This run uses the IHP SG13G2 PDK with a modified .lib file. The gates' delay, capacitance and power values were changed, so the results differ from those of the original IHP SG13G2. The other PDK files (.lef, .gds, wire RC) are unchanged.

$ cat config.mk
export PLATFORM = ihp-sg13g2
export DESIGN_NAME = bus_timer
export DESIGN_NICKNAME = d
export VERILOG_FILES = /design/src/rtl/bus_timer.sv
export SDC_FILE = /design/constraint.sdc
export NUM_CORES = 1
export LEC_CHECK = 0
export ABC_CLOCK_PERIOD_IN_PS = 3300
export BUFFER_PORTS_ARGS = -buffer_cell sg13g2_buf_2
export CAP_MARGIN = 20
export CORE_MARGIN = 20
export CORE_UTILIZATION = 45
export CTS_BUF_LIST = sg13g2_buf_8 sg13g2_buf_16
export DETAILED_ROUTE_END_ITERATION = 6
export HOLD_SLACK_MARGIN = 0.15
export LIB_FILES = /design/modified/sg13g2_stdcell_typ_1p20V_25C.lib
export MAX_ROUTING_LAYER = Metal4
export PLACE_DENSITY = 0.76
export SYNTH_ARGS = -nofsm -noshare
export SYNTH_HDL_FRONTEND = slang
export SYNTH_SLANG_ARGS = --single-unit
$ cat constraint.sdc
create_clock -name clk -period 3.3 [get_ports clk]
set_input_delay 0.495 -clock clk [delete_from_list [all_inputs] [get_ports clk]]
set_output_delay 0.495 -clock clk [all_outputs]
set_load 0.05 [all_outputs]
$ cat src/rtl/bus_timer.sv
`default_nettype none
// ============================================================================
// Module      : bus_timer
// Description : Bus-target timer: 32-bit up-counter with 8-bit prescaler,
//               compare register, sticky match flag and level interrupt.
// Revision    : 1.0 - initial release
// ============================================================================
module bus_timer #(
    parameter logic [31:0] COMPARE_RST = 32'hFFFF_FFFF
) (
    input  logic        clk,
    input  logic        rst_n,
    input  logic        bSel,
    input  logic [31:0] bAddr,
    input  logic [31:0] bWData,
    input  logic        bWrite,
    input  logic [1:0]  mem_size,
    output logic [31:0] bRData,
    output logic        irq
);

    localparam logic [1:0] c_REG_CTRL    = 2'd0;
    localparam logic [1:0] c_REG_COUNT   = 2'd1;
    localparam logic [1:0] c_REG_COMPARE = 2'd2;
    localparam logic [1:0] c_REG_STATUS  = 2'd3;

    logic        r_en;
    logic        r_autoreload;
    logic        r_ie;
    logic [7:0]  r_presc;
    logic [7:0]  r_pcnt;
    logic [31:0] r_count;
    logic [31:0] r_compare;
    logic        r_match;

    logic        w_wr;
    logic [3:0]  w_be;
    logic        w_wr_ctrl;
    logic        w_wr_count;
    logic        w_wr_compare;
    logic        w_wr_status;
    logic        w_tick;
    logic        w_hit;
    logic [31:0] w_rdata;
    logic        w_unused_addr;

    assign w_unused_addr = ^bAddr[31:4];

    function automatic logic [31:0] merge_lanes(
        input logic [31:0] old_val,
        input logic [31:0] new_val,
        input logic [3:0]  be
    );
        logic [31:0] res;
        for (int k = 0; k < 4; k++) begin
            res[k*8 +: 8] = be[k] ? new_val[k*8 +: 8] : old_val[k*8 +: 8];
        end
        return res;
    endfunction

    assign w_wr = bSel & bWrite;

    // Halfword writes align to bAddr[1]; bAddr[0] is ignored for them.
    always_comb begin
        w_be = 4'b0000;
        if (w_wr) begin
            case (mem_size)
                2'b00:   w_be = 4'b0001 << bAddr[1:0];
                2'b01:   w_be = bAddr[1] ? 4'b1100 : 4'b0011;
                default: w_be = 4'b1111;
            endcase
        end
    end

    assign w_wr_ctrl    = w_wr & (bAddr[3:2] == c_REG_CTRL);
    assign w_wr_count   = w_wr & (bAddr[3:2] == c_REG_COUNT);
    assign w_wr_compare = w_wr & (bAddr[3:2] == c_REG_COMPARE);
    assign w_wr_status  = w_wr & (bAddr[3:2] == c_REG_STATUS);

    assign w_tick = r_en & (r_pcnt == r_presc);
    assign w_hit  = w_tick & (r_count == r_compare);

    always_ff @(posedge clk) begin
        if (!rst_n) begin
            r_pcnt <= 8'h00;
        end else if (w_wr_ctrl || !r_en || w_tick) begin
            r_pcnt <= 8'h00;
        end else begin
            r_pcnt <= r_pcnt + 8'h01;
        end
    end

    // A bus write to COUNT takes precedence over the tick update.
    always_ff @(posedge clk) begin
        if (!rst_n) begin
            r_count <= 32'h0;
        end else if (w_wr_count) begin
            r_count <= merge_lanes(r_count, bWData, w_be);
        end else if (w_tick) begin
            if (!w_hit) begin
                r_count <= r_count + 32'h1;
            end else if (r_autoreload) begin
                r_count <= 32'h0;
            end
        end
    end

    always_ff @(posedge clk) begin
        if (!rst_n) begin
            r_compare <= COMPARE_RST;
        end else if (w_wr_compare) begin
            r_compare <= merge_lanes(r_compare, bWData, w_be);
        end
    end

    // Software writing the low CTRL byte beats the one-shot enable clear.
    always_ff @(posedge clk) begin
        if (!rst_n) begin
            r_en         <= 1'b0;
            r_autoreload <= 1'b0;
            r_ie         <= 1'b0;
            r_presc      <= 8'h00;
        end else begin
            if (w_wr_ctrl && w_be[0]) begin
                r_en         <= bWData[0];
                r_autoreload <= bWData[1];
                r_ie         <= bWData[2];
            end else if (w_hit && !r_autoreload) begin
                r_en <= 1'b0;
            end
            if (w_wr_ctrl && w_be[1]) begin
                r_presc <= bWData[15:8];
            end
        end
    end

    always_ff @(posedge clk) begin
        if (!rst_n) begin
            r_match <= 1'b0;
        end else if (w_hit) begin
            r_match <= 1'b1;
        end else if (w_wr_status && w_be[0] && bWData[0]) begin
            r_match <= 1'b0;
        end
    end

    always_comb begin
        w_rdata = 32'h0;
        if (bSel && !bWrite) begin
            case (bAddr[3:2])
                c_REG_CTRL:    w_rdata = {16'h0, r_presc, 5'h0, r_ie, r_autoreload, r_en};
                c_REG_COUNT:   w_rdata = r_count;
                c_REG_COMPARE: w_rdata = r_compare;
                c_REG_STATUS:  w_rdata = {31'h0, r_match};
                default:       w_rdata = 32'h0;
            endcase
        end
    end

    assign bRData = w_rdata;
    assign irq    = r_match & r_ie;

endmodule
`default_nettype wire

$ cat ihp-sg13g2_excerpts/config.mk
# From ihp-sg13g2/config.mk (excerpt)
# A value set with ?= is a default, which the design's own settings replace.
export DONT_USE_CELLS += \
sg13g2_lgcp_1 \
sg13g2_sighold \
sg13g2_slgcp_1 \
sg13g2_dfrbp_2
export IO_PLACER_V ?= Metal2
export IO_PLACER_H ?= Metal3
export CORE_MARGIN ?= 17.5
export PLACE_DENSITY ?= 0.65
export MIN_ROUTING_LAYER    ?= Metal2
export MAX_ROUTING_LAYER    ?= Metal5
$ cat ihp-sg13g2_excerpts/tech.lef
# From ihp-sg13g2/lef/sg13g2_tech.lef (excerpt)
LAYER Metal1
  TYPE ROUTING ;
  DIRECTION HORIZONTAL ;
  PITCH 0.42 ;
  WIDTH 0.16 ;
END Metal1
LAYER Metal2
  TYPE ROUTING ;
  DIRECTION VERTICAL ;
  PITCH 0.48 ;
  WIDTH 0.20 ;
END Metal2
LAYER Metal3
  TYPE ROUTING ;
  DIRECTION HORIZONTAL ;
  PITCH 0.42 ;
  WIDTH 0.20 ;
END Metal3
LAYER Metal4
  TYPE ROUTING ;
  DIRECTION VERTICAL ;
  PITCH 0.48 ;
  WIDTH 0.20 ;
END Metal4
LAYER Metal5
  TYPE ROUTING ;
  DIRECTION HORIZONTAL ;
  PITCH 0.42 ;
  WIDTH 0.20 ;
END Metal5
# From ihp-sg13g2/lef/sg13g2_stdcell.lef (excerpt)
SITE CoreSite
  CLASS CORE ;
  SIZE 0.48 BY 3.78 ;
END CoreSite
$ cat ihp-sg13g2_excerpts/setRC.tcl
# From ihp-sg13g2/setRC.tcl (excerpt)
# kohm/um and pF/um, for estimates until the routed wires are extracted.
set_layer_rc -layer Metal2 -resistance 2.53519E-03 -capacitance 1.69121E-04
set_layer_rc -layer Metal3 -resistance 1.54329E-03 -capacitance 1.82832E-04
set_layer_rc -layer Metal4 -resistance 6.31424E-04 -capacitance 1.66454E-04
set_layer_rc -layer Metal5 -resistance 6.84051E-04 -capacitance 8.57431E-05
set_wire_rc -signal -resistance 2.07259E-03 -capacitance 1.73072E-04
set_wire_rc -clock -resistance 2.48603E-03 -capacitance 1.44812E-04
$ cat ihp-sg13g2_excerpts/modified/cells.lib
/* Modified .lib (not the original IHP SG13G2 values) */
/* An excerpt, not the whole library; the values are the modified ones that the flow read. Cells:
   for some kinds of gate, the type with the most total area after synthesis of run 1. It also
   covers part of the worst setup path after layout of run 1. Delay tables are given for some arcs
   of that path, cut to the rows and columns near its slews and loads. Where several tables fit an
   arc's edges, the slowest sets its delay; tables that set no delay on this path are left out. The
   other tables are samples, cut to their first index points. Other cells, attributes and tables are
   omitted. */
/* /design/modified/sg13g2_stdcell_typ_1p20V_25C.lib (modified) */
library (sg13g2_stdcell_typ_1p20V_25C) {
  delay_model : table_lookup;
  capacitive_load_unit (1,pf);
  leakage_power_unit : "1pW";
  time_unit : "1ns";
  voltage_unit : "1V";
  nom_voltage : 1.2;
  power_lut_template (POWER_7x7ds1) {
    variable_1 : input_transition_time;
    variable_2 : total_output_net_capacitance;
  }
  lu_table_template (TIMING_DELAY_7x7ds1) {
    variable_1 : input_net_transition;
    variable_2 : total_output_net_capacitance;
  }
  power_lut_template (passive_POWER_7x1ds1) {
    variable_1 : input_transition_time;
  }
  cell (sg13g2_a22oi_1) {
    area : 10.8486;
    cell_leakage_power : 222.184;
    pin (Y) {
      direction : "output";
      function : "!((A1*A2)+(B1*B2))";
      timing () {
        related_pin : "A2";
        timing_sense : negative_unate;
        timing_type : combinational;
        when : "(A1 * B1)";
        cell_fall (TIMING_DELAY_7x7ds1) {
          index_1 ("0.0966, 0.174");
          index_2 ("0.001, 0.0234");
          values ( \
            "0.106857, 0.24573", \
            "0.134789, 0.290148" \
          );
        }
      }
    }
    pin (A1) {
      direction : "input";
      capacitance : 0.0030105;
    }
    pin (A2) {
      direction : "input";
      capacitance : 0.00300282;
    }
    pin (B1) {
      direction : "input";
      capacitance : 0.00294673;
    }
    pin (B2) {
      direction : "input";
      capacitance : 0.00292493;
    }
  }
  cell (sg13g2_and2_1) {
    area : 9.072;
    cell_leakage_power : 159.628;
    pin (X) {
      direction : "output";
      function : "(A*B)";
      timing () {
        related_pin : "A";
        timing_sense : positive_unate;
        timing_type : combinational;
        cell_rise (TIMING_DELAY_7x7ds1) {
          index_1 ("0.0186, 0.0966");
          index_2 ("0.001, 0.0234, 0.039");
          values ( \
            "0.0895016, 0.182361, 0.24136", \
            "0.132958, 0.227131, 0.286027" \
          );
        }
      }
    }
    pin (A) {
      direction : "input";
      capacitance : 0.00233916;
    }
    pin (B) {
      direction : "input";
      capacitance : 0.00233323;
    }
  }
  cell (sg13g2_buf_1) {
    area : 7.2576;
    cell_leakage_power : 174.301;
    pin (X) {
      direction : "output";
      function : "A";
    }
    pin (A) {
      direction : "input";
      capacitance : 0.0026708;
    }
  }
  cell (sg13g2_buf_2) {
    area : 9.072;
    pin (X) {
      direction : "output";
      function : "A";
      timing () {
        related_pin : "A";
        timing_sense : positive_unate;
        timing_type : combinational;
        cell_rise (TIMING_DELAY_7x7ds1) {
          index_1 ("0.0186, 0.0966, 0.174, 0.3294, 0.6408");
          index_2 ("0.001, 0.0468, 0.078");
          values ( \
            "0.0756922, 0.170373, 0.229455", \
            "0.126236, 0.222376, 0.281394", \
            "0.15894, 0.257079, 0.316188", \
            "0.206269, 0.310118, 0.368264", \
            "0.271265, 0.388461, 0.445997" \
          );
        }
      }
    }
    pin (A) {
      direction : "input";
      capacitance : 0.00309073;
    }
  }
  cell (sg13g2_dfrbpq_1) {
    area : 48.9888;
    cell_leakage_power : 821.931;
    pin (Q) {
      direction : "output";
      function : "IQ";
      timing () {
        related_pin : "CLK";
        timing_sense : non_unate;
        timing_type : rising_edge;
        cell_rise (TIMING_DELAY_7x7ds1) {
          index_1 ("0.0186, 0.0966");
          index_2 ("0.001, 0.0234, 0.039");
          values ( \
            "0.171943, 0.243712, 0.291359", \
            "0.213271, 0.285672, 0.333447" \
          );
        }
      }
    }
    pin (CLK) {
      direction : "input";
      capacitance : 0.00318513;
      internal_power () {
        rise_power (passive_POWER_7x1ds1) {
          index_1 ("0.0186, 0.0966");
          values ( \
            "0.00994212, 0.00959445" \
          );
        }
      }
    }
    pin (D) {
      direction : "input";
      capacitance : 0.00163256;
    }
    pin (RESET_B) {
      direction : "input";
      capacitance : 0.00584966;
    }
    ff (IQ,IQN) {
      clear : "RESET_B'";
      clocked_on : "CLK";
      next_state : "D";
    }
  }
  cell (sg13g2_inv_1) {
    area : 5.4432;
    cell_leakage_power : 119.706;
    pin (Y) {
      direction : "output";
      function : "!(A)";
      timing () {
        related_pin : "A";
        timing_sense : negative_unate;
        timing_type : combinational;
        cell_fall (TIMING_DELAY_7x7ds1) {
          index_1 ("0.0186, 0.0966");
          index_2 ("0.001, 0.0234, 0.039");
          values ( \
            "0.027042, 0.0981216, 0.144987", \
            "0.0539705, 0.160276, 0.211456" \
          );
        }
      }
    }
    pin (A) {
      direction : "input";
      capacitance : 0.0026954;
    }
  }
  cell (sg13g2_mux2_1) {
    area : 18.144;
    cell_leakage_power : 268.51;
    pin (X) {
      direction : "output";
      function : "(!S*A0)+(S*A1)";
      timing () {
        related_pin : "A0";
        timing_sense : positive_unate;
        timing_type : combinational;
        cell_rise (TIMING_DELAY_7x7ds1) {
          index_1 ("0.0186, 0.0966");
          index_2 ("0.001, 0.0234, 0.039");
          values ( \
            "0.068431, 0.1296, 0.168049", \
            "0.0991918, 0.160649, 0.199182" \
          );
        }
      }
    }
    pin (A0) {
      direction : "input";
      capacitance : 0.00308641;
    }
    pin (A1) {
      direction : "input";
      capacitance : 0.00320192;
    }
    pin (S) {
      direction : "input";
      capacitance : 0.00560584;
    }
  }
  cell (sg13g2_nand2_1) {
    area : 7.2576;
    cell_leakage_power : 190.115;
    pin (Y) {
      direction : "output";
      function : "!(A*B)";
      timing () {
        related_pin : "A";
        timing_sense : negative_unate;
        timing_type : combinational;
        cell_rise (TIMING_DELAY_7x7ds1) {
          index_1 ("0.0186, 0.0966, 0.174");
          index_2 ("0.001, 0.0234");
          values ( \
            "0.0343042, 0.131159", \
            "0.0659955, 0.195565", \
            "0.0818107, 0.246595" \
          );
        }
      }
      internal_power () {
        related_pin : "B";
        rise_power (POWER_7x7ds1) {
          index_1 ("0.0186, 0.0966, 0.174");
          index_2 ("0.001, 0.0234, 0.039");
          values ( \
            "0.00182224, 0.00196007, 0.00193701", \
            "0.00167973, 0.0018329, 0.00183776", \
            "0.00178841, 0.00177529, 0.00180996" \
          );
        }
      }
    }
    pin (A) {
      direction : "input";
      capacitance : 0.00239532;
    }
    pin (B) {
      direction : "input";
      capacitance : 0.00247184;
    }
  }
  cell (sg13g2_nor2_1) {
    area : 7.2576;
    cell_leakage_power : 123.556;
    pin (Y) {
      direction : "output";
      function : "!(A+B)";
      timing () {
        related_pin : "A";
        timing_sense : negative_unate;
        timing_type : combinational;
        cell_rise (TIMING_DELAY_7x7ds1) {
          index_1 ("0.0966, 0.174");
          index_2 ("0.0234, 0.039, 0.0648");
          values ( \
            "0.318302, 0.458829, 0.69093", \
            "0.360666, 0.502985, 0.735237" \
          );
        }
      }
      timing () {
        related_pin : "B";
        timing_sense : negative_unate;
        timing_type : combinational;
        cell_rise (TIMING_DELAY_7x7ds1) {
          index_1 ("0.0186, 0.0966, 0.174");
          index_2 ("0.001, 0.0234, 0.039");
          values ( \
            "0.0552922, 0.261899, 0.402444", \
            "0.0909765, 0.316973, 0.457674", \
            "0.110252, 0.36886, 0.511569" \
          );
        }
      }
    }
    pin (A) {
      direction : "input";
      capacitance : 0.00331434;
    }
    pin (B) {
      direction : "input";
      capacitance : 0.00318178;
    }
  }
  cell (sg13g2_o21ai_1) {
    area : 9.072;
    cell_leakage_power : 229.218;
    pin (Y) {
      direction : "output";
      function : "!((A1+A2)*B1)";
      timing () {
        related_pin : "A1";
        timing_sense : negative_unate;
        timing_type : combinational;
        cell_rise (TIMING_DELAY_7x7ds1) {
          index_1 ("0.0186, 0.0966");
          index_2 ("0.001, 0.0234");
          values ( \
            "0.070852, 0.237045", \
            "0.101069, 0.271394" \
          );
        }
      }
    }
    pin (A1) {
      direction : "input";
      capacitance : 0.00306811;
    }
    pin (A2) {
      direction : "input";
      capacitance : 0.00303995;
    }
    pin (B1) {
      direction : "input";
      capacitance : 0.00292076;
    }
  }
  cell (sg13g2_or3_1) {
    area : 12.7008;
    cell_leakage_power : 256.038;
    pin (X) {
      direction : "output";
      function : "(A+B+C)";
      timing () {
        related_pin : "A";
        timing_sense : positive_unate;
        timing_type : combinational;
        cell_rise (TIMING_DELAY_7x7ds1) {
          index_1 ("0.0186, 0.0966, 0.174");
          index_2 ("0.001, 0.0234");
          values ( \
            "0.0581008, 0.118977", \
            "0.0948978, 0.156129", \
            "0.119915, 0.182129" \
          );
        }
      }
    }
    pin (A) {
      direction : "input";
      capacitance : 0.00210133;
    }
    pin (B) {
      direction : "input";
      capacitance : 0.00204738;
    }
    pin (C) {
      direction : "input";
      capacitance : 0.00194649;
    }
  }
  cell (sg13g2_tiehi) {
    area : 7.2576;
    cell_leakage_power : 123.681;
    pin (L_HI) {
      direction : "output";
      function : "1";
    }
  }
  cell (sg13g2_xor2_1) {
    area : 14.5152;
    cell_leakage_power : 364.089;
    pin (X) {
      direction : "output";
      function : "(A^B)";
      timing () {
        related_pin : "A";
        timing_sense : non_unate;
        timing_type : combinational;
        cell_rise (TIMING_DELAY_7x7ds1) {
          index_1 ("0.0186, 0.0966, 0.174");
          index_2 ("0.001, 0.0234, 0.039");
          values ( \
            "0.0669479, 0.21736, 0.320378", \
            "0.0995671, 0.255094, 0.358447", \
            "0.119529, 0.286858, 0.391076" \
          );
        }
      }
      internal_power () {
        related_pin : "B";
        rise_power (POWER_7x7ds1) {
          index_1 ("0.0186, 0.0966");
          index_2 ("0.001, 0.0234");
          values ( \
            "0.0100933, 0.00949858", \
            "0.00910347, 0.00902462" \
          );
        }
      }
    }
    pin (A) {
      direction : "input";
      capacitance : 0.00695178;
    }
    pin (B) {
      direction : "input";
      capacitance : 0.00621409;
    }
  }
}
Results with the modified .lib:
* Word level (Yosys, flattened, before mapping) *
Index checks and enable logic that the tools add are counted.

operators by class
  shift-type cells = 1
  reductions and logical operators = 25
  bitwise logic cells = 9
  equal/unequal tests = 11
  multiplexer cells = 17
  add/subtract/negate cells = 2

operator list
  kind                                             number
  two-way mux 32 bit                               5
  one-hot mux 32 bit (4 select lines)              1
  adder 32 x 1 -> 32 bit, second input constant    1
  == test 32 bit                                   1
  two-way mux 8 bit                                4
  AND reduction 3 bit                              4
  adder 8 x 1 -> 8 bit, second input constant      1
  AND 1 bit                                        8
  == test 8 bit                                    1
  two-way mux 4 bit                                2
  != test 2 bit, second input constant             4
  one-hot mux 4 bit (2 select lines)               1
  AND reduction 2 bit                              4
  logical AND 1 bit                                6
  nonzero test 2 bit                               3
  == test 2 x 1 -> 1 bit, second input constant    2
  == test 2 bit, second input constant             2
  logical NOT 2 bit                                2
  two-way mux 1 bit                                4
  left shift 1 x 2 -> 4 bit, first input constant  1
  logical NOT 1 bit                                3
  != test 3 bit, second input constant             1
  logical OR 1 bit                                 2
  OR reduction 2 bit                               1
  inverter 1 bit                                   1

storage, ports and cells
  word-level logic and storage cells = 79
  input bits = 70
  output and inout port bits = 33
  flip-flop bits (word level) = 84

* Longest topological paths before layout *
Gate-level depths: netlist of run 1.

  word-level depth = 7
  gate-level depth with buffers = 11
  mapped depth without buffers = 7

* Worst setup path before layout of run 1 *
No wires, ideal clock.

  path type = input to register
  start = in bAddr[2]
  end = reg r_count[17]
  path buffers = 5
  arrival = 2.172 ns
  path slack = 0.993 ns
  data required time = 3.165 ns
  setup time = 0.135 ns
  stages = 11
  cell sequence = buf_2 > nor2b_1 > buf_2 > and3_1 > buf_1 > buf_2 > nor2_1 > nor3_2 > buf_4 > o21ai_1 > a21o_1

on the way
  cells in the longest elaborated chain, start to end = 4
  elaborated cells between the ends (all ways) = 7
  classes of those cells = eq/ne (3); mux (1); bitwise (1); reduce/logical (2)

ends and longest elaborated chain
  item                                                   RTL line  RTL
  from (decl)                                            14        input logic [31:0] bAddr,
  == test 2 x 1 -> 1 bit *                               76        assign w_wr_count = w_wr & (bAddr[3:2] == c_REG_COUNT);
  AND 1 bit *                                            76
  != test 3 bit (no line), or another cell as far along  n/a
  AND reduction 3 bit (no line)                          n/a
  to (signal assigned)                                   98        r_count <= merge_lanes(r_count, bWData, w_be);
  to (signal assigned)                                   101       r_count <= r_count + 32'h1;
  to (decl)                                              32        logic [31:0] r_count;

Mark *: on every way between the ends. The rest lies on a longest branch, timed or not.
A chain may end at the register's enable or synchronous reset.

* Worst setup path after layout of run 1 *
  start = in bAddr[3]
  end = out bRData[23]

on the way
  cells in the longest elaborated chain, start to end = 3
  elaborated cells between the ends (all ways) = 6
  classes of those cells = eq/ne (3); mux (2); reduce/logical (1)

ends and longest elaborated chain
  item                                         RTL line  RTL
  == test 2 bit, or another cell as far along  150       case (bAddr[3:2])
  one-hot mux 32 bit (4 select lines) *        150
  two-way mux 32 bit *                         149       if (bSel && !bWrite) begin
  to (decl)                                    18        output logic [31:0] bRData,

Marked as above.

* Use of the excerpt's cells after synthesis of run 1 *
cells by type
  cell              number  total area (um2)
  dfrbpq_1          84      4115.1
  nand2_1           111     805.6
  xor2_1            36      522.5
  a22oi_1           45      488.2
  nor2_1            64      464.5
  o21ai_1           51      462.7
  buf_1             42      304.8
  and2_1            23      208.7
  mux2_1            11      199.6
  inv_1             19      103.4
  buf_2             10      90.7
  or3_1             5       63.5
  tiehi             1       7.3
  other types (22)  232     2638.1
  total             734     10474.6

* Slew, load and delay along the final worst setup path of run 1 *
With extracted wires. A load is pins plus wire; the timer also models wire resistance, so a delay can differ from the table's value at that load.

launch
  path type = input to output
  arrival at the input port = 0.4950 ns

arcs
  cell     arc      edges         wire delay to the input (ns)  input slew (ns)  fanout  load (pF)  arc delay (ns)  arrival at the output (ns)
  buf_2    A -> X   rise -> rise  0.0000                        0.0001           5       0.0280     0.1189          0.6140
  inv_1    A -> Y   rise -> fall  0.0005                        0.0888           5       0.0250     0.1592          0.7736
  nor2_1   A -> Y   fall -> rise  0.0002                        0.1230           6       0.0376     0.4605          1.2344
  buf_2    A -> X   rise -> rise  0.0008                        0.4985           8       0.0528     0.3632          1.5984
  buf_2    A -> X   rise -> rise  0.0013                        0.1611           8       0.0340     0.2236          1.8233
  a22oi_1  A2 -> Y  rise -> fall  0.0006                        0.1093           1       0.0045     0.1337          1.9576
  nor2_1   B -> Y   fall -> rise  0.0000                        0.1129           1       0.0044     0.1303          2.0880
  buf_2    A -> X   rise -> rise  0.0000                        0.1088           1       0.0535     0.2401          2.3281

at the end point
  arrival = 2.3288 ns
  data required time = 2.8050 ns
  path slack = 0.4762 ns

Results with the modified .lib:
==> metrics.md, run 1 <==
| Metric | Value |
|---|---|
| Final worst path period need | `2.82 ns` |
| Number of CTS-inserted buffers | `17` |
| Chip Height | `193 µm` |
| Aggregate global-route resource usage | `12.3%` |
| Remaining global-route overflow | `0` |
| WL Metal4 | `1.12 mm` |
| First-pass DRT Iterations | `5` |
| Wirelength per Cell | `26.7 µm` |
| Cells after Synth | `734` |
| Initial Utilization | `46.7%` |
| Finished Core Util | `55.4%` |
| Synth unique cells | `35` |
| Place WS | `0.503 ns` |
| Final Cycle Share | `85.6%` |
| CTS tree | `done` |
| Num rows | `39` |
| Slew @ Worst Pin | `0.733 ns` |
| Max-cap viol count | `0` |
| # Taps | `0` |
| Worst setup margin | `0.476 ns` |
| Ys flop type | `dfrbpq_1` |
| Post-DP HPWL | `19.3 mm` |
| Hold Vio Cnt, Final | `0` |
| Clock Sink Count | `84` |
| Netlist Area Pre-Place | `0.0105 mm²` |
| HP Class | `in2reg` |
| Leak Pwr | `1390 nW` |
| ANT cells | `0` |
| Crit path capture type | `output pin` |
| Vias in the first global route | `5,693` |
| Port Buf Inserts | `74` |
| Syn_area_per_cell | `14.3 µm²` |
| Post-synthesis register bit count | `84` |
| Cell repeated most along the worst path | `buf_2` |
| Post-CTS Setup Bufs | `0` |
| Drt initial violations | `357` |
| Clock transition at path regs | `0.05 ns` |
| Failing checks | `max-fanout violations` |
| Slowest library cell on the worst path | `nor2_1` |
| Register area | `0.00412 mm²` |
| RePlAce Congestion | `0.625` |
| Metal3 routed WL | `10.7 mm` |
| Max incr delay on CP | `0.46 ns` |
| Largest net degree at the start of global routing | `17` |
| Remaining DRCs | `0` |
| Relative slew margins | `70.8%` |
| Required time of the critical path | `2.80 ns` |
| Root Driver | `buf_8` |
| Layout Skew | `0.00348 ns` |
| Vias/cell | `6.18` |
| RSZ-0062 raised after global routing | `no` |
| Startpoint Class | `primary input` |
| Slew Limit Fails | `0` |
| Worst-case vdd ir drop | `0.00476 V` |
| Power Density | `196 mW/mm²` |
| Yosys warns | `1` |
| Routed wire length | `24.5 mm` |
| Multi-input gate area | `0.00568 mm²` |
| Cts hold-fix bufs | `0` |
| CTS max path bufs | `2` |
| Fmax | `354 MHz` |
| Die area | `0.0371 mm²` |
| # resized after CTS | `0` |
| Die width | `193 µm` |
| First-pass GRT wire length | `37.8 mm` |
| Ports | `103` |
| Sequential-to-total area share from yosys stat | `39.3%` |
| Endpoints failing setup | `0` |
| Initial antenna violation count | `0` |
| Setup_tns | `0 ns` |
| Max H-tree Level | `4` |
| Max-fanout violation count | `1` |
| CP Data Arrival Time | `2.33 ns` |
| Fraction of layout instances using a drive strength above 1 | `11.9%` |
| Vias | `5,651` |
| Core Region | `0.0224 mm²` |
| Cell Chain, Critical Path | `buf_2, inv_1, nor2_1, buf_2, buf_2, a22oi_1, nor2_1, buf_2` |
| Outcome | `complete, but fails checks` |
| Post-DRT Antenna Nets | `0` |
| Crit path kind | `in2out` |
| Synth-to-layout area growth | `18.6%` |
| Worst skew pair latency | `0.45 ns` |
| Fill cell count | `1,271` |
| Peak fanout along the critical path | `8` |
| DRT Metal2 WL | `12.7 mm` |
| Layout Nets | `975` |
[metrics by stage]
step / power (mW) / std cells / instance area, µm² / hold slack (ns)
finish: 2.43 / 915 / 12400 / 0.328
global route: 2.50 / 915 / 12400 / 0.311
CTS: 2.44 / 915 / 12400 / 0.301
detailed placement: 1.46 / 886 / 11600 / 0.383
global placement: 1.46 / 886 / 11600 / 0.377
floorplan: 1.40 / 817 / 11100 / 0.342
[registers in the layout (all words and copies together) (netlist names)]
register / count
r_pcnt: 8
r_compare: 32
r_match: 1
r_en: 1
r_ie: 1
r_autoreload: 1
r_presc: 8
r_count: 32
[final timing paths]
| path | from | to | slack (ns) | cells after the start |
|---|---|---|---|---|
| worst min register to register | r_ie | r_ie | 0.41 | 2 |
| worst max register to register | r_count[12] | r_count[15] | 0.51 | 8 |
| worst min-delay path | bWData[11] | r_presc[3] | 0.33 | 3 |
| worst max-delay path | bAddr[3] | bRData[23] | 0.48 | 8 |
[synth_stat cells, types with 8 or more instances]
master / number / area, µm²
nor4_1: 12 / 131
nor2_1: 64 / 464
nor4_2: 9 / 196
a21oi_1: 41 / 372
buf_1: 42 / 305
nor3_1: 12 / 109
a22oi_1: 45 / 488
nand4_1: 16 / 174
xor2_1: 36 / 523
nand2b_1: 9 / 81.6
and2_1: 23 / 209
xnor2_1: 16 / 232
o21ai_1: 51 / 463
nand3_1: 58 / 526
inv_1: 19 / 103
buf_2: 10 / 90.7
mux2_1: 11 / 200
dfrbpq_1: 84 / 4120
a21o_1: 8 / 102
nand2_1: 111 / 806
[placed cells by master, fill, tap and decap left out, types with 4 or more instances in the layout]
| master | Yosys | routed |
|---|---|---|
| nor4_2 | 9 | 9 |
| xnor2_1 | 16 | 16 |
| xor2_1 | 36 | 36 |
| buf_1 | 42 | 53 |
| nand3_1 | 58 | 58 |
| buf_16 | 0 | 16 |
| mux2_1 | 11 | 11 |
| a21oi_1 | 41 | 41 |
| a21o_1 | 8 | 8 |
| inv_1 | 19 | 31 |
| nand2b_1 | 9 | 9 |
| tiehi | 1 | 84 |
| a22oi_1 | 45 | 45 |
| o21ai_1 | 51 | 51 |
| buf_2 | 10 | 77 |
| and2_1 | 23 | 23 |
| nor2b_1 | 6 | 6 |
| dfrbpq_1 | 84 | 84 |
| nor4_1 | 12 | 12 |
| nor3_1 | 12 | 12 |
| a221oi_1 | 7 | 7 |
| or2_1 | 6 | 6 |
| or3_1 | 5 | 5 |
| and4_1 | 6 | 6 |
| nand4_1 | 16 | 16 |
| nor2_1 | 64 | 64 |
| and3_1 | 4 | 4 |
| nand2_1 | 111 | 111 |
[power breakdown]
group	switching (mW)	internal, mW	total [mW]
clock	0.383	0.596	0.980
combinational	0.134	0.0715	0.205
sequential	0.0256	1.22	1.25
[critical path, delay by kind of cell]
family,cells,cell delay [ns]
and+or+nand+nor,2,0.59
buffers and inverters,5,1.10
AOI/OAI and AO/OA,1,0.13
[layout make-up]
| type | count | share of cell area [%] |
|---|---|---|
| multi-input combinational | 568 | 45.7 |
| sequential | 84 | 33.1 |
| timing repair buffer | 131 | 8.84 |
| clock buffer | 17 | 6.03 |
| tie | 84 | 4.91 |
| inverter | 19 | 0.832 |
| clock inverter | 12 | 0.526 |
[cell families after synthesis]
logic type / count (synthesis) / synth area share, %
buf+inv: 81 / 6.41
xor+xnor: 52 / 7.21
compound gates: 153 / 14.7
simple gates: 351 / 30.1
other cells: 1 / 0.0693
flops: 84 / 39.3
mux: 12 / 2.27
[routing by layer]
layer   GRT usage [%]  up-vias  part of all wire [%]
Metal1              -     2892                     -
Metal5              -        -                     0
Metal2           22.3     2537                    52
Metal4          0.509        0                   4.6
Metal3           13.8      222                    44
(Power assumes the default switching activity.)
==> run 2, diff against run 1 <==
--- a/config.mk
+++ b/config.mk
@@ -8,6 +8,8 @@
 export ABC_CLOCK_PERIOD_IN_PS = 3300
 export BUFFER_PORTS_ARGS = -buffer_cell sg13g2_buf_2
 export CAP_MARGIN = 20
+export CELL_PAD_IN_SITES_DETAIL_PLACEMENT = 1
+export CELL_PAD_IN_SITES_GLOBAL_PLACEMENT = 1
 export CORE_MARGIN = 20
 export CORE_UTILIZATION = 45
 export CTS_BUF_LIST = sg13g2_buf_8 sg13g2_buf_16
@@ -15,7 +17,7 @@
 export HOLD_SLACK_MARGIN = 0.15
 export LIB_FILES = /design/modified/sg13g2_stdcell_typ_1p20V_25C.lib
 export MAX_ROUTING_LAYER = Metal4
-export PLACE_DENSITY = 0.76
+export PLACE_DENSITY = 0.92
 export SYNTH_ARGS = -nofsm -noshare
 export SYNTH_HDL_FRONTEND = slang
 export SYNTH_SLANG_ARGS = --single-unit
Results with the modified .lib:
==> metrics.md, run 2 (synthesized netlist as in run 1, its figures left out) <==
| Metric | Value |
|---|---|
| CTS tree | `done` |
| Commonest non-fill, non-tap cell in the layout | `nand2_1` |
| Vias | `5,844 (+3.4%)` |
| Post-CTS Setup Bufs | `0 (unchanged)` |
| Port Buf Inserts | `74 (unchanged)` |
| Ports | `103 (unchanged)` |
| Largest net degree at the start of global routing | `17 (unchanged)` |
| Max-fanout violation count | `1 (unchanged)` |
| Remaining DRCs | `0 (unchanged)` |
| RePlAce Congestion | `0.623 (-0.32%)` |
| Startpoint Class | `flip-flop` |
| # Taps | `0 (unchanged)` |
| Post-DP HPWL | `21.3 mm (+10%)` |
| Worst-case vdd ir drop | `0.00739 V (+55%)` |
| Slew @ Worst Pin | `0.747 ns (+0.0138 ns)` |
| Chip Height | `193 µm (unchanged)` |
| Worst skew pair latency | `0.45 ns (about the same)` |
| Final worst path period need | `3.02 ns (+0.194 ns)` |
| Layout Nets | `972 (-0.31%)` |
| # resized after CTS | `0 (unchanged)` |
| Dpl cells | `883 (-0.34%)` |
| Wirelength per Cell | `30.5 µm (+14%)` |
| Fill cell count | `1,627 (+28%)` |
| Multi-input gate area | `0.00568 mm² (unchanged)` |
| Post-DRT Antenna Nets | `0 (unchanged)` |
| Hold Vio Cnt, Final | `0 (unchanged)` |
| Root Driver | `buf_8` |
| Max-cap viol count | `0 (unchanged)` |
| Clock Sink Count | `84 (unchanged)` |
| Final Cycle Share | `91.4% (+5.9 points)` |
| Slew Limit Fails | `0 (unchanged)` |
| Num rows | `39 (unchanged)` |
| ANT cells | `0 (unchanged)` |
| Die area | `0.0371 mm² (unchanged)` |
| Vias/cell | `6.41 (+3.8%)` |
| Peak fanout along the critical path | `8 (unchanged)` |
| Initial Utilization | `46.7% (unchanged)` |
| Power Density | `197 mW/mm² (+0.62%)` |
| Clock transition at path regs | `0.05 ns (about the same)` |
| Number of CTS-inserted buffers | `17 (unchanged)` |
| First-pass GRT wire length | `42.4 mm (+12%)` |
| RSZ-0062 raised after global routing | `no` |
| Non-Filler Instances | `912 (-0.33%)` |
| Fmax | `331 MHz (-6.4%)` |
| Vias in the first global route | `5,766 (+1.3%)` |
| HP Class | `in2reg` |
| Failing checks | `max-fanout violations` |
| CP Data Arrival Time | `3.29 ns (+0.96 ns)` |
| Largest registers | `r_compare x32, r_count x32` |
| Layout Skew | `0.00677 ns (+0.00330 ns)` |
| Crit path capture type | `flip-flop` |
| Synth-to-layout area growth | `18.3%` |
| Aggregate global-route resource usage | `14.0% (+1.6 points)` |
| Outcome | `complete, but fails checks` |
| Drt initial violations | `437 (+22%)` |
| Required time of the critical path | `3.57 ns (+0.77 ns)` |
| Setup_tns | `0 ns (unchanged)` |
| Die width | `193 µm (unchanged)` |
| CTS max path bufs | `2 (unchanged)` |
| Routed wire length | `27.8 mm (+14%)` |
| Register area | `0.00412 mm² (unchanged)` |
| Initial antenna violation count | `0 (unchanged)` |
| Core Region | `0.0224 mm² (unchanged)` |
| Cts hold-fix bufs | `0 (unchanged)` |
| Remaining global-route overflow | `0 (unchanged)` |
| Most frequent cells in the layout | `nand2_1, dfrbpq_1, tiehi, buf_2, nor2_1` |
| Fraction of layout instances using a drive strength above 1 | `11.5% (-0.40 points)` |
| Crit path kind | `reg2reg` |
| Leak Pwr | `1180 nW (-16%)` |
| Max H-tree Level | `4 (unchanged)` |
| Relative slew margins | `70.2% (-0.55 points)` |
| Endpoints failing setup | `0 (unchanged)` |
| First-pass DRT Iterations | `5 (unchanged)` |
-- run 2: changes by cell type in the layout (fill, tap and decap cells not counted), sizes merged --
cell and change:
buf -3
-- run 2: path summary, 6_finish.rpt --
path             endpoint  slack [ns]  depth (start not counted)       start
max reg2reg   r_count[13]        0.28                          8  r_count[9]
min reg2reg          r_ie        0.39                          2        r_ie
min          r_autoreload        0.33                          3   bWData[1]
max           r_count[13]        0.28                          8  r_count[9]
-- run 2: layer usage --
| metal | vias up | part of all wire [%] | track usage [%] | wire, µm |
|---|---|---|---|---|
| Metal2 | 2700 | 53 | 27.0 | 14900 |
| Metal3 | 247 | 41 | 14.5 | 11500 |
| Metal1 | 2897 | - | - | - |
| Metal5 | - | 0 | - | 0 |
| Metal4 | 0 | 5.3 | 0.267 | 1490 |
-- run 2: layout make-up --
cell class | instances | share of cell area (%)
clock buffers | 17 | 6.05
clock inverters | 12 | 0.527
inverters | 19 | 0.835
multi-input cells | 568 | 45.9
flip-flops and latches | 84 | 33.2
tie cells | 84 | 4.92
repair buffers | 128 | 8.58
-- run 2: power breakdown --
part	internal (mW)	switching [mW]
combinational	0.0706	0.141
clock	0.596	0.385
sequential	1.22	0.0264
total	1.89	0.552
-- run 2: critical path, cell delays in order (launching register included) --
cell      delay [ns]
dfrbpq_1        0.32
xor2_1          0.17
nor4_2          0.40
nand4_1         0.57
nor4_2          0.55
or3_1           0.29
buf_1           0.18
a21oi_1         0.11
a221oi_1        0.25
-- run 2: metrics by stage --
stage | power, mW | hold slack (ns) | worst slack, ns | utilization [%] | area, µm²
after floorplan | 1.40 | 0.342 | 0.993 | - | 11100
after global placement | 1.46 | 0.374 | 0.628 | 51.6 | 11600
after detailed placement | 1.47 | 0.385 | 0.552 | 51.6 | 11600
after CTS | 2.45 | 0.306 | 0.359 | 55.2 | 12400
after global routing | 2.52 | 0.307 | 0.159 | 55.2 | 12400
final | 2.44 | 0.332 | 0.282 | 55.2 | 12400
==> run 3, diff against run 2 <==
--- a/config.mk
+++ b/config.mk
@@ -6,7 +6,6 @@
 export NUM_CORES = 1
 export LEC_CHECK = 0
 export ABC_CLOCK_PERIOD_IN_PS = 3300
-export BUFFER_PORTS_ARGS = -buffer_cell sg13g2_buf_2
 export CAP_MARGIN = 20
 export CELL_PAD_IN_SITES_DETAIL_PLACEMENT = 1
 export CELL_PAD_IN_SITES_GLOBAL_PLACEMENT = 1
@@ -14,10 +13,11 @@
 export CORE_UTILIZATION = 45
 export CTS_BUF_LIST = sg13g2_buf_8 sg13g2_buf_16
 export DETAILED_ROUTE_END_ITERATION = 6
+export DONT_BUFFER_PORTS = 1
 export HOLD_SLACK_MARGIN = 0.15
 export LIB_FILES = /design/modified/sg13g2_stdcell_typ_1p20V_25C.lib
 export MAX_ROUTING_LAYER = Metal4
-export PLACE_DENSITY = 0.92
+export PLACE_DENSITY = 0.86
 export SYNTH_ARGS = -nofsm -noshare
 export SYNTH_HDL_FRONTEND = slang
 export SYNTH_SLANG_ARGS = --single-unit
Results with the modified .lib:
==> metrics.md, run 3 (synthesized netlist as in run 1, its figures left out) <==
| Metric | Value |
|---|---|
| Fmax | `328 MHz (-1.0%)` |
| Worst skew pair latency | `0.46 ns (about the same)` |
| Initial Utilization | `46.7% (unchanged)` |
| Die area | `0.0371 mm² (unchanged)` |
| Most frequent cells in the layout | `nand2_1, dfrbpq_1, tiehi, buf_1, nor2_1` |
| Clock share of power | `40.8% (+0.6 points)` |
| Fill cell count | `1,612 (-0.92%)` |
| Power Density | `202 mW/mm² (+2.3%)` |
| WHS Path Cells | `1 (-2)` |
| Metal3 routed WL | `11.3 mm (-1.2%)` |
| CTS max path bufs | `2 (unchanged)` |
| Die width | `193 µm (unchanged)` |
| Outcome | `complete, but fails checks` |
| Root Driver | `buf_8` |
| Final Instance Area | `0.0119 mm² (-3.7%)` |
| Leak Pwr | `1250 nW (+5.9%)` |
| Core Region | `0.0224 mm² (unchanged)` |
| Clock Sink Count | `84 (unchanged)` |
| Crit path capture type | `flip-flop` |
| Synth-to-layout area growth | `13.9%` |
| Layout Skew | `0.00656 ns (-0.000217 ns)` |
| First-pass DRT Iterations | `5 (unchanged)` |
| Startpoint Class | `flip-flop` |
| Routed wire length | `27.5 mm (-1.2%)` |
| Ports | `103 (unchanged)` |
| Port Buf Inserts | `0 (-100%)` |
| Flop pwr share | `51.9% (+0.8 points)` |
| RePlAce Congestion | `0.640 (+2.8%)` |
| HP Class | `in2reg` |
| Flop2flop setup slack | `0.25 ns (-0.03 ns)` |
| Placed cell areas | `0.0111 mm² (-4.4%)` |
| Worst hold start | `rst_n` |
| Final Cycle Share | `92.4% (+0.95 points)` |
| Setup_tns | `0 ns (unchanged)` |
| Fraction of layout instances using a drive strength above 1 | `3.59% (-7.9 points)` |
| Failing checks | `max-fanout violations` |
| Worst hold slack | `0.152 ns (-0.180 ns)` |
| ANT cells | `0 (unchanged)` |
| Number of CTS-inserted buffers | `17 (unchanged)` |
| Vias | `5,744 (-1.7%)` |
| Total Power | `2.40 mW (-1.5%)` |
| Critical path launch point | `r_count[24]` |
| Layout Nets | `924 (-4.9%)` |
| Post-DRT Antenna Nets | `0 (unchanged)` |
| Slew Limit Fails | `0 (unchanged)` |
| Peak fanout along the critical path | `7 (-1)` |
| Slew @ Worst Pin | `0.691 ns (-0.0552 ns)` |
| Drt initial violations | `450 (+3.0%)` |
| First-pass GRT wire length | `41.9 mm (-1.1%)` |
| Chip Height | `193 µm (unchanged)` |
| Aggregate global-route resource usage | `14.0% (+0.066 points)` |
| # Taps | `0 (unchanged)` |
| Commonest non-fill, non-tap cell in the layout | `nand2_1` |
| Endpoints failing setup | `0 (unchanged)` |
| WHS Endpoint | `r_compare[20]` |
| CP Data Arrival Time | `3.37 ns (+0.08 ns)` |
| Worst-case vdd ir drop | `0.00325 V (-56%)` |
| Largest registers | `r_compare x32, r_count x32` |
| Reg2reg start | `r_count[24]` |
| RSZ-0062 raised after global routing | `no` |
| Net Sw Power | `526 µW (-4.7%)` |
| Remaining DRCs | `0 (unchanged)` |
| WL Metal4 | `1.37 mm (-8.1%)` |
| Num rows | `39 (unchanged)` |
| Largest net degree at the start of global routing | `65 (+48)` |
| Clock transition at path regs | `0.05 ns (about the same)` |
| Relative slew margins | `72.4% (+2.2 points)` |
| Sw Ratio | `21.9% (-0.73 points)` |
| Max-cap viol count | `0 (unchanged)` |
| Hold Vio Cnt, Final | `0 (unchanged)` |
| Wirelength per Cell | `31.8 µm (+4.3%)` |
| Final worst path period need | `3.05 ns (+0.0312 ns)` |
| Worst R2R End | `r_count[21]` |
| Worst R2R Path Depth | `8 (unchanged)` |
| # resized after CTS | `0 (unchanged)` |
| Max H-tree Level | `4 (unchanged)` |
| Vias/cell | `6.65 (+3.7%)` |
| Post-DP HPWL | `21.2 mm (-0.18%)` |
| DRT Metal2 WL | `14.8 mm (-0.50%)` |
| Vias in the first global route | `5,714 (-0.90%)` |
| CTS tree | `done` |
| Crit path kind | `reg2reg` |
| Required time of the critical path | `3.62 ns (+0.05 ns)` |
| Max-fanout violation count | `1 (unchanged)` |
| Comb pwr share | `7.3% (-1.4 points)` |
| Initial antenna violation count | `0 (unchanged)` |
| Remaining global-route overflow | `0 (unchanged)` |
| Internal power | `1.88 mW (-0.57%)` |
==> run 3: cell types whose count changed in the layout (fill, tap and decap cells not counted) <==
cell and delta:
buf_1 +23, buf_2 -74, dlygate4sd3_1 +3
==> run 3: final cells by class <==
type                            instances  area (µm²)  area share, %
Clock buffer                           17         749           6.28
Clock inverter                         12        65.3          0.547
Inverter                               19         103          0.867
Multi-Input combinational cell        568        5680           47.6
Sequential cell                        84        4120           34.5
Tie cell                               84         610           5.11
Timing Repair Buffer                   80         608           5.09
==> run 3: per-layer routing <==
metal	vias to the layer above	track usage [%]	part of all wire, %
Metal4	0	0.303	5.0
Metal1	2795	-	-
Metal2	2748	27.0	54
Metal5	-	-	0
Metal3	201	14.6	41
==> run 3: what timing repair did <==
action | in CTS | in global routing
hold buffers | 2 | 1
endpoints found under the hold margin | 4 | 1
setup buffers | 0 | 0
==> run 3: how the worst max path moves through the flow <==
stage / cells after the start / to
after global routing: 8 / r_count[13]
final: 8 / r_count[21]
after CTS: 8 / r_count[21]
after floorplan: 11 / r_count[17]
after detailed placement: 8 / r_count[21]
after global placement: 8 / r_count[21]
==> run 3: worst max-delay path, stage by stage, from the launching register on <==
cell,delay (ns)
dfrbpq_1,0.29
xor2_1,0.19
nor4_2,0.41
nand4_1,0.61
nor4_2,0.54
nor3_2,0.36
buf_1,0.25
a21oi_1,0.12
nand2b_1,0.14
==> run 3: power by group through the flow <==
stage	combinational (mW)	sequential, mW	clock, mW
detailed placement	0.168	1.26	0
floorplan	0.143	1.25	0
global route	0.192	1.25	1.04
finish	0.176	1.25	0.981
CTS	0.172	1.25	0.994
global placement	0.163	1.26	0
==> run 3: metrics by stage <==
| stage | utilization (%) | setup slack [ns] | cells |
|---|---|---|---|
| final | 53.2 | 0.251 | 864 |
| after global routing | 53.2 | 0.0320 | 864 |
| after CTS | 53.1 | 0.327 | 863 |
| after detailed placement | 49.3 | 0.355 | 832 |
| after global placement | 49.3 | 0.578 | 832 |
| after floorplan | - | 0.993 | 817 |
